`src/rtl/dzcpu_ucode_seq.sv`:
```
// dzcpu_ucode_seq: microcode sequencer. Fetches an opcode byte, dispatches
// through the main (or CB) LUT into the uop ROM, and steps the micro-PC
// according to each uop's flow field until the flow ends or runs too long.
`timescale 1ns/1ps

module dzcpu_ucode_seq #(
  parameter logic [4:0] P_JCB_OP   = 5'd20,
  parameter logic [7:0] P_MAX_FLOW = 8'd32
) (
  input  logic        iClock,
  input  logic        iReset,
  input  logic [7:0]  iMemData,
  input  logic        iMemReady,
  input  logic        iFlagZ,
  input  logic        iStall,
  input  logic [7:0]  iLutIdx,
  input  logic [7:0]  iCbLutIdx,
  input  logic [11:0] iUop,
  output logic        oMemRead,
  output logic [7:0]  oLutMop,
  output logic [7:0]  oCbLutMop,
  output logic [7:0]  oUopAddr,
  output logic        oUopValid,
  output logic [4:0]  oUopOp,
  output logic [3:0]  oUopOperand,
  output logic        oIncPc,
  output logic        oInstrDone,
  output logic        oUcodeErr
);

  typedef enum logic [2:0] {
    S_IDLE,
    S_FETCH,
    S_DISPATCH,
    S_EXEC,
    S_CBDISP
  } state_t;

  localparam logic [2:0] FLOW_OP        = 3'd0;
  localparam logic [2:0] FLOW_INC       = 3'd1;
  localparam logic [2:0] FLOW_EOF       = 3'd2;
  localparam logic [2:0] FLOW_INC_EOF   = 3'd3;
  localparam logic [2:0] FLOW_INC_EOF_Z = 3'd4;

  state_t     state;
  logic [7:0] upc;
  logic [7:0] flow_cnt;

  logic [2:0] flow;
  logic [4:0] op;
  logic       in_exec;
  logic       run;
  logic       flow_inc;
  logic       flow_end;
  logic       flow_bad;
  logic       limit_hit;
  logic       abort;
  logic       jump_cb;

  assign flow = iUop[11:9];
  assign op   = iUop[8:4];

  // Decode the flow field of the uop currently presented by the ROM.
  always_comb begin
    // NOTE: every output of this block is defaulted first so no path leaves
    // a signal unassigned, which would otherwise infer a latch.
    flow_inc = 1'b0;
    flow_end = 1'b0;
    flow_bad = 1'b0;
    case (flow)
      FLOW_OP:        begin end
      FLOW_INC:       flow_inc = 1'b1;
      FLOW_EOF:       flow_end = 1'b1;
      FLOW_INC_EOF:   begin flow_inc = 1'b1; flow_end = 1'b1; end
      FLOW_INC_EOF_Z: begin flow_inc = 1'b1; flow_end = iFlagZ; end
      default:        flow_bad = 1'b1;
    endcase
  end

  // A uop that ends its flow on the limit is a normal end; only a
  // non-ending uop at the limit (or an illegal flow) aborts.
  assign limit_hit = ({1'b0, flow_cnt} + 9'd1) >= {1'b0, P_MAX_FLOW};
  assign abort     = flow_bad | (~flow_end & limit_hit);
  assign jump_cb   = (op == P_JCB_OP) & ~flow_end & ~abort;

  assign in_exec     = (state == S_EXEC);
  assign run         = in_exec & ~iStall;
  assign oMemRead    = (state == S_FETCH);
  assign oUopAddr    = upc;
  assign oUopValid   = in_exec;
  assign oUopOp      = in_exec ? op : 5'd0;
  assign oUopOperand = in_exec ? iUop[3:0] : 4'd0;
  assign oIncPc      = run & flow_inc;
  assign oInstrDone  = run & (flow_end | abort);

  // Sequencer state machine: fetch, dispatch, execute, CB redirect.
  always_ff @(posedge iClock or posedge iReset) begin
    // NOTE: sequential state uses non-blocking assignments so every register
    // samples pre-edge values regardless of statement order.
    if (iReset) begin
      state     <= S_IDLE;
      upc       <= 8'd0;
      flow_cnt  <= 8'd0;
      oLutMop   <= 8'd0;
      oCbLutMop <= 8'd0;
      oUcodeErr <= 1'b0;
    end else begin
      case (state)
        S_IDLE: state <= S_FETCH;
        S_FETCH: begin
          if (iMemReady) begin
            oLutMop <= iMemData;
            state   <= S_DISPATCH;
          end
        end
        S_DISPATCH: begin
          upc      <= iLutIdx;
          flow_cnt <= 8'd0;
          state    <= S_EXEC;
        end
        S_EXEC: begin
          if (!iStall) begin
            flow_cnt <= flow_cnt + 8'd1;
            if (flow_end || abort) begin
              if (abort) oUcodeErr <= 1'b1;
              state <= S_FETCH;
            end else if (jump_cb) begin
              oCbLutMop <= iMemData;
              state     <= S_CBDISP;
            end else begin
              upc <= upc + 8'd1;
            end
          end
        end
        S_CBDISP: begin
          upc   <= iCbLutIdx;
          state <= S_EXEC;
        end
        default: state <= S_IDLE;
      endcase
    end
  end

endmodule
```
`config.mk`:
```
export PLATFORM = asap7
export DESIGN_NAME = dzcpu_ucode_seq
export DESIGN_NICKNAME = d
export VERILOG_FILES = /design/src/rtl/dzcpu_ucode_seq.sv
export SDC_FILE = /design/constraint.sdc
export NUM_CORES = 1
export LEC_CHECK = 0
export ABC_AREA = 1
export BUFFER_PORTS_ARGS = -buffer_cell BUFx2_ASAP7_75t_R
export CAP_MARGIN = 10
export CELL_PAD_IN_SITES_DETAIL_PLACEMENT = 1
export CELL_PAD_IN_SITES_GLOBAL_PLACEMENT = 1
export CORE_UTILIZATION = 38
export CORNER = WC
export CTS_BUF_LIST = BUFx4_ASAP7_75t_R
export DETAILED_ROUTE_END_ITERATION = 8
export PLACE_DENSITY = 0.81
export SLEW_MARGIN = 20
export SYNTH_ARGS = -nofsm -noshare
export SYNTH_HDL_FRONTEND = slang
export SYNTH_SLANG_ARGS = --single-unit
```
`constraint.sdc`:
```
# times in ps, capacitances in fF
create_clock -name iClock -period 400 [get_ports iClock]
set_input_delay 80 -clock iClock [delete_from_list [all_inputs] [get_ports iClock]]
set_output_delay 80 -clock iClock [all_outputs]
set_load 2 [all_outputs]
```
==> reports/qor.txt, run 1 <==
Status: finished with violations
Failing checks: negative setup slack
Synth Flop Type: DFFASRHQNx1
Clock Skew: 6.441 ps
Final setup viols: 39
Fmax achieved: 2122 MHz
Clock root buffer: BUFx4
Synth top area cells: DFFASRHQNx1, OAI21x1, INVx1, AND3x1, NAND2x1
Gr ovfl total: 0
Static Leak: 560.2 nW
Cells along the critical path: INVx1, NOR2x1, BUFx3, AND3x2, OA211x2, BUFx3
Antenna viol nets, final: 0
Post-DP HPWL: 697 um
Commonest cells in the netlist: INVx1, DFFASRHQNx1, AND3x1, OAI21x1, NAND2x1
IO Pins: 79
Most Frequent Cell on Critical Path: BUFx3
Routed vias: 3099
Synthesized area: 34.57 sq um
Initial Util: 0.3849
Worst-path fanout max: 4
Cells after Synth: 263
Post-Route WL: 1007 um
Placed Area: 46.47 sq um
Row count: 35
Power per cell area: 10180 nW/um^2
H-tree levels: 2
RSZ-0062 raised after global routing: yes
Part of the cycle the worst path needs: 1.178
Die X: 11.54 um
CTS tree: built
First-pass GRT wire length: 1500 um
Synthesized flop and latch total: 36
Synthesis-to-layout area growth: 49.01%
Count of unique library cells instantiated by Yosys: 31
Final non-filler cell total: 506
Worst-skew pair later-pin latency: 81 ps
M3 routed WL: 537 um
Top cell type's share of synthesized area: 0.3948
HP Class: in2async
Number of max-cap violations: 0
Number of global-route vias before repair: 3085
Largest net degree at the start of global routing: 37
CP startpoint kind: flop
Clk slew on worst S/H paths: 36 ps
FF-to-FF setup slack: -32 ps
Final worst setup slack: -71.36 ps
Layout cell share with drive strength beyond 1: 0.4679
WP buf/inv: 3
Synth warnings: 1
Slowest-stage cell, CP: DFFASRHQNx1
Top Layer Used: M5
DRC errors left: 0
Syn avg cell area: 0.1314 sq um
Final hold vios: 0
Crit path kind: reg2out
Die Y: 11.54 um
Post-layout min period: 471.4 ps
Core area: 89.81 sq um
Worst-margin pin slew: 158.5 ps
ANT cells: 0
Placed insts: 476
First-pass DRT Iterations: 2
Fill cell count: 666
Post-route cell area: 51.51 sq um
Crit. End Element: primary output
Max-slew violation count: 0
M2 wire length: 335 um
Crit-path max cell delay: 100 ps
Worst vdd ir: 2.570 mV
Worst Path Arrival: 391 ps
Layout Nets: 476
Total CTS buffers: 5
CP required: 320 ps
Final weighted congestion in routability-driven placement: 0.5379
Die Area: 133.1 sq um
Routed len/inst: 1.990 um
Rel. slew slack: 0.5047
Total GRT Usage: 0.08684
Vias per cell: 6.125
Synth area leader: DFFASRHQNx1
Delay-heaviest family, CP: flip-flops
CTS Buffer Depth: 2
Synth async-reset ratio: 1.000
Clock Sinks: 36
Detailed Route Iter0 Violations: 81
Most common cell in the netlist: INVx1
Seq/Total Area, Yosys: 0.3948
Routed wl M4: 87 um
Port buffer count: 78
==> worst paths after layout <==
check	start	end	cells after the start
max in group asynchronous	iReset	oUopAddr[7]	3
min in group iClock	iMemData[1]	oCbLutMop[1]	3
hold reg to reg	oUcodeErr	oUcodeErr	2
hold / removal	iReset	oUcodeErr	2
setup reg to reg	state[2]	flow_cnt[3]	9
setup / recovery	state[2]	oIncPc	6
==> cell families after synthesis <==
kind of cell           Yosys count  synth area share
AO/OA/AOI/OAI                   64            0.2113
XOR/XNOR                         4           0.01856
AND/OR/NAND/NOR                 91            0.2754
flip-flops                      36            0.3948
buffers and inverters           67           0.09869
other                            1          0.001265
==> cell type report <==
class | instances | area, sq um | area share
Tap cell | 70 | 2.041 | 0.03963
Clock inverter | 2 | 0.1312 | 0.002547
Sequential cell | 36 | 13.65 | 0.2649
Inverter | 56 | 2.624 | 0.05095
Multi-Input combinational cell | 159 | 18.97 | 0.3682
Tie cell | 36 | 1.575 | 0.03057
Timing Repair Buffer | 141 | 11.91 | 0.2312
Clock buffer | 6 | 0.6124 | 0.01189
==> layout by cell type, fill, tap and decap left out, types with 6 or more instances in the layout <==
master / count
INVx2: 7
AND2x2: 8
AO21x1: 14
INVx1: 48
BUFx2: 113
TIEHIx1: 36
NAND2x1: 20
BUFx4: 6
NAND3x2: 10
AND3x1: 23
AOI22x1: 6
BUFx6f: 14
DFFASRHQNx1: 36
NOR2x1: 9
BUFx3: 11
OAI21x1: 25
==> flip-flops by register name, indices dropped and copies added (netlist names) <==
register / count
state: 3
oCbLutMop: 8
oLutMop: 8
oUopAddr: 8
flow_cnt: 8
oUcodeErr: 1
==> repair_timing <==
item / 4_1_cts / 5_1_grt
pin swaps: 6 / 13
setup buffers: 14 / 11
gates resized for setup: 39 / 16
hold buffers: 0 / 0
setup endpoints to repair: 29 / 46
==> where the power goes <==
group / internal (mW) / switching (mW) / total (mW)
sequential: 0.109 / 0.0143 / 0.123
clock: 0.0224 / 0.0282 / 0.0506
combinational: 0.169 / 0.182 / 0.351
==> per-stage QoR <==
| step | hold slack, ps | utilization | worst slack [ps] | total power [mW] | TNS [ps] |
|---|---|---|---|---|---|
| 5_1_grt | 3.662 | 0.5735 | -84.36 | 0.5445 | -1585 |
| 4_1_cts | 30.24 | 0.5589 | -63.00 | 0.5023 | -1127 |
| 3_3_place_gp | 96.92 | 0.5174 | -4.247 | 0.4155 | -21.86 |
| 3_5_place_dp | 99.27 | 0.5174 | -14.59 | 0.4220 | -166.8 |
| 6_report | 6.129 | 0.5735 | -71.36 | 0.5244 | -1090 |
| 2_1_floorplan | 86.13 | - | -41.39 | 0.3272 | -539.6 |
==> metal layers <==
| metal | global-route usage | up-vias |
|---|---|---|
| M6 | 0 | 0 |
| M2 | 0.1751 | 1702 |
| M5 | 0.02478 | 0 |
| M7 | 0 | - |
| M4 | 0.02960 | 53 |
| M1 | - | 1148 |
| M3 | 0.1913 | 196 |
No activity file was read; power rests on OpenSTA's default activity.
==> inputs of run 2 (changes only) <==
ABC_AREA = 0   (was 1)
==> run 2 against run 1 <==
  * The run still ends with negative setup slack unresolved
  * Combinational power is 13% higher
  * Via count fell by 3.5%
  * Count of clock-buffer cells in the layout unchanged
  * Die area fell by 2.3%
  * Non-clock buffer count down 4
  * Worst setup slack gained 21 ps
  * Fmax is 4.7% higher
  * Synthesized cell count shrank 3.4%
  * Global-route usage down 0.22 points
  * Critical path type unchanged
==> reports/qor.txt, run 2 <==
Routed len/inst: 1.905 um
Synth async-reset ratio: 1.000
Gr ovfl total: 0
Clock Sinks: 36
Commonest non-fill, non-tap cell in the layout: BUFx2
Commonest cells after routing, fill and taps aside: BUFx2, INVx1, DFFASRHQNx1, TIEHIx1, AO21x1
Pwr Total: 0.5862 mW
Sw frac: 0.3923
Most common cell in the netlist: INVx1
Post-layout min period: 450.2 ps
Max-slew violation count: 0
Number of max-cap violations: 0
Synthesis-to-layout area growth: 46.71%
Commonest cells in the netlist: INVx1, DFFASRHQNx1, AO21x1, OA21x2, NAND2x1
Core Util, Final: 0.5751
RSZ-0062 raised after global routing: yes
Sequential Power Share: 0.239
Crit-path max cell delay: 99 ps
Post-Route WL: 922 um
Worst-margin pin slew: 105.2 ps
Row count: 34
Core area: 85.76 sq um
Combinational Power Share: 0.674
Synth top area cells: DFFASRHQNx1, OA21x2, AO21x1, INVx1, NAND2x1
Number of global-route vias before repair: 3035
H-tree levels: 2
Largest net degree at the start of global routing: 37
DRC errors left: 0
Clock Skew: 4.317 ps
WP buf/inv: 4
Post-route cell area: 49.32 sq um
CTS Buffer Depth: 2
Die Area: 130.1 sq um
Final setup viols: 31
Fmax achieved: 2221 MHz
Net load switching power: 0.2300 mW
Hold-fix buffers, CTS: 0
Initial Util: 0.3920
Status: finished with violations
Detailed Route Iter0 Violations: 50
Final worst setup slack: -50.20 ps
HP Class: in2async
Vias per cell: 6.176
Post-DP HPWL: 664.2 um
Antenna viol nets, final: 0
CP required: 320 ps
Worst-path fanout max: 6
Layout cell share with drive strength beyond 1: 0.5409
Synthesized flop and latch total: 36
Crit. End Element: primary output
Layout Nets: 456
Delay-heaviest family, CP: buffers and inverters
CTS tree: built
Final TNS setup: -1187 ps
Worst vdd ir: 3.300 mV
Total GRT Usage: 0.08468
Most Frequent Cell on Critical Path: BUFx6f
IO Pins: 79
CP startpoint kind: flop
Syn avg cell area: 0.1324 sq um
Routed vias: 2989
Worst-skew pair later-pin latency: 79 ps
Placed Area: 44.13 sq um
Cells after Synth: 254
Rel. slew slack: 0.6713
Power per cell area: 11890 nW/um^2
Cells along the critical path: INVx2, OR3x1, BUFx6f, INVx8, AND2x4, BUFx6f
Pre-CTS setup slack: -20.22 ps
ANT cells: 0
Final non-filler cell total: 484
Worst Path Arrival: 370 ps
Count of unique library cells instantiated by Yosys: 37
Seq/Total Area, Yosys: 0.4059
Failing checks: negative setup slack
Synthesized area: 33.62 sq um
Part of the cycle the worst path needs: 1.126
Final hold vios: 0
Die Y: 11.41 um
Clk pwr share: 0.087
Placed insts: 454
Total CTS buffers: 5
First-pass DRT Iterations: 4
Static Leak: 562.3 nW
Crit path kind: reg2out
Synth area leader: DFFASRHQNx1
Slowest-stage cell, CP: DFFASRHQNx1
Final weighted congestion in routability-driven placement: 0.5147
Clock root buffer: BUFx4
Min Hold Slack: 8.016 ps
Die X: 11.41 um
Synth warnings: 1
Top cell type's share of synthesized area: 0.4059
Synth Flop Type: DFFASRHQNx1
First-pass GRT wire length: 1468 um
Clk slew on worst S/H paths: 34 ps
Port buffer count: 78
Power Internal: 0.3557 mW
[run 2: cell types whose count changed in the layout (fill, tap and decap cells not counted), sizes merged, moves of 5 or more]
cell,delta
NOR2,-11
AND3,-20
INV,-14
OR2,+5
OAI21,-16
AO21,+15
NAND3,-10
OA21,+23
[run 2: power by group through the flow]
stage | registers (mW) | logic (mW) | clock network [mW]
after global routing | 0.141 | 0.413 | 0.0539
after floorplan | 0.144 | 0.254 | 0
after detailed placement | 0.143 | 0.323 | 0
after global placement | 0.142 | 0.319 | 0
after CTS | 0.140 | 0.379 | 0.0513
final | 0.140 | 0.395 | 0.0511
[run 2: final cells by class]
class / count / area (sq um)
clock buffers: 6 / 0.6124
clock inverters: 2 / 0.1312
fillers: 678 / 36.44
inverters: 41 / 1.968
multi-input cells: 157 / 17.54
flip-flops and latches: 36 / 13.65
well taps: 68 / 1.983
tie cells: 36 / 1.575
repair buffers: 137 / 11.75
repair inverters: 1 / 0.1166
[run 2: timing repair]
| action | in CTS | in global routing |
|---|---|---|
| pin swaps | 9 | 14 |
| setup endpoints to repair | 29 | 36 |
| gates resized for setup | 56 | 13 |
| gates cloned | 2 | 0 |
| setup buffers | 14 | 9 |
[run 2: cell families (layout without fill, tap and decap cells)]
logic type	Yosys count	in the layout	share of synthesized area
XOR/XNOR	2	2	0.009540
AO/OA/AOI/OAI	94	94	0.3066
flip-flops	36	36	0.4059
AND/OR/NAND/NOR	61	61	0.1691
buffers and inverters	60	187	0.1075
other	1	36	0.001301
[run 2: path summary, 6_finish.rpt]
check / slack (ps) / cells after the start / to / from
min in group iClock: 33 / 3 / oUopAddr[2] / iLutIdx[2]
min reg2reg: 83 / 1 / oUcodeErr / oUcodeErr
min: 8 / 2 / oLutMop[5] / iReset
max: -50 / 6 / oUopOperand[0] / state[2]
max in group asynchronous: 311 / 3 / oUopAddr[1] / iReset
max reg2reg: -49 / 8 / oCbLutMop[2] / state[2]
[run 2: layer usage]
metal  track usage  up-vias  part of all wire  routed length (um)
M7               0        -                 0                   0
M6               0        0                 0                   0
M5         0.01866        0             0.028                  26
M4         0.03126       33              0.10                  94
M3          0.1775      173              0.51                 469
M2          0.1837     1636              0.36                 332
M1               -     1147                 -                   -
==> inputs of run 3 (changes only) <==
PLACE_DENSITY = not set   (was 0.81)
PLACE_DENSITY_LB_ADDON = 0.1   (was not set)
clock period = 395 ps   (was 400 ps; I/O delays follow)
==> run 3 against run 2 <==
  * The flow still finishes with violations (negative setup slack)
  * Sequential power is essentially flat
  * Critical path type is now reg2reg
  * Count of clock-buffer cells in the layout is the same
  * Clock power grew 3%
  * Via count grew 2.8%
==> reports/qor.txt, run 3 (synthesis results as in run 2) <==
Status: finished with violations
Failing checks: negative setup slack
Core Util, Final: 0.5869
Rel. slew slack: 0.4548
R2R cell count: 8
Die X: 11.41 um
Routed vias: 3073
Layout Nets: 471
Commonest non-fill, non-tap cell in the layout: BUFx2
Post-Route WL: 921 um
Crit. End Element: flop
Worst-path fanout max: 7
Initial Util: 0.3920
Number of max-cap violations: 0
Min Hold Slack: 30.52 ps
Post-DP HPWL: 666.3 um
Largest net degree at the start of global routing: 37
Worst-margin pin slew: 174.5 ps
Critical path origin: state[1]
R2R Path End: oCbLutMop[1]
Power per cell area: 11900 nW/um^2
Post-layout min period: 451.9 ps
Clock Sinks: 36
CTS tree: built
Post-route cell area: 50.33 sq um
Clk slew on worst S/H paths: 35 ps
Worst vdd ir: 3.273 mV
Number of global-route vias before repair: 3029
Worst Path Arrival: 505 ps
Commonest cells after routing, fill and taps aside: BUFx2, INVx1, DFFASRHQNx1, TIEHIx1
DRC errors left: 0
Total GRT Usage: 0.08388
Worst Hold Path Cells: 2
RSZ-0062 raised after global routing: yes
Port buffer count: 78
CTS Buffer Depth: 2
Layout cell share with drive strength beyond 1: 0.5592
IO Pins: 79
Vias per cell: 6.158
Worst reg2reg path startpoint: state[1]
Clock root buffer: BUFx4
CP required: 449 ps
Final non-filler cell total: 499
FF-to-FF setup slack: -57 ps
Antenna viol nets, final: 0
Core area: 85.76 sq um
Final hold vios: 0
HP Class: in2reg
CP startpoint kind: flop
Crit path kind: reg2reg
ANT cells: 0
Final setup viols: 34
Max-slew violation count: 0
Final worst setup slack: -56.91 ps
Total CTS buffers: 5
Critical Path Sink: oCbLutMop[1]
Fmax achieved: 2213 MHz
First-pass DRT Iterations: 3
Placed insts: 462
Worst-skew pair later-pin latency: 80 ps
H-tree levels: 2
Part of the cycle the worst path needs: 1.144
Static Leak: 584.5 nW
Die Y: 11.41 um
First-pass GRT wire length: 1435 um
Row count: 34
Detailed Route Iter0 Violations: 63
Synthesis-to-layout area growth: 49.70%
Final weighted congestion in routability-driven placement: 0.5490
Die Area: 130.1 sq um
Clock Skew: 4.369 ps
Gr ovfl total: 0
Routed len/inst: 1.846 um
Placed Area: 44.73 sq um
-- run 3: worst max-delay path, stage by stage, from the launching register on --
cell and delay (ps):
DFFASRHQNx1 103, BUFx3 44, BUFx6f 28, OR2x2 35, AND4x1 29, OR5x1 81
BUFx6f 47, NAND2x1 20, OA21x2 34
-- run 3: per-layer routing --
metal  vias up  share of wire  GRT usage  routed length [um]
M6           0              0          0                   0
M5           0          0.038    0.02643                  35
M1        1177              -          -                   -
M3         173           0.49     0.1736                 454
M2        1686           0.38     0.1780                 352
M7           -              0          0                   0
M4          37          0.086    0.03036                  79
-- run 3: worst min-delay path by stage --
stage	slack (ps)	to	from
after CTS	30	oCbLutMop[6]	iMemData[6]
after global placement	80	oUcodeErr	oUcodeErr
after floorplan	78	oUcodeErr	oUcodeErr
final	31	oCbLutMop[0]	iMemData[0]
after global routing	27	oCbLutMop[6]	iMemData[6]
after detailed placement	82	oUcodeErr	oUcodeErr
-- run 3: report_power, final --
part           leakage, nW  switching [mW]  internal, mW
clock                 11.7          0.0297        0.0228
combinational          481           0.188         0.219
sequential            92.0          0.0160         0.124
-- run 3: layout make-up --
class                      count  area, sq um
fill                         680        35.43
timing repair buffer         152        12.85
inverter                      41        1.939
multi-input combinational    157        17.54
sequential                    36        13.65
clock buffer                   6       0.6124
tie                           36        1.575
tap                           68        1.983
clock inverter                 2       0.1312
timing repair inverter         1      0.05832
-- run 3: timing repair --
action	CTS	global route
resized for setup	44	30
setup endpoints to repair	34	39
setup buffers	20	9
hold buffers	0	0
pin swaps	18	22
cloned	2	0
-- run 3: metrics by stage --
| stage | setup TNS, ps | worst slack [ps] | power (mW) |
|---|---|---|---|
| detailed placement | -299.5 | -27.44 | 0.4772 |
| global route | -1511 | -65.90 | 0.6214 |
| CTS | -1048 | -58.71 | 0.5758 |
| finish | -1169 | -56.91 | 0.5990 |
| global placement | -237.4 | -22.67 | 0.4738 |
| floorplan | -427.9 | -53.26 | 0.4085 |
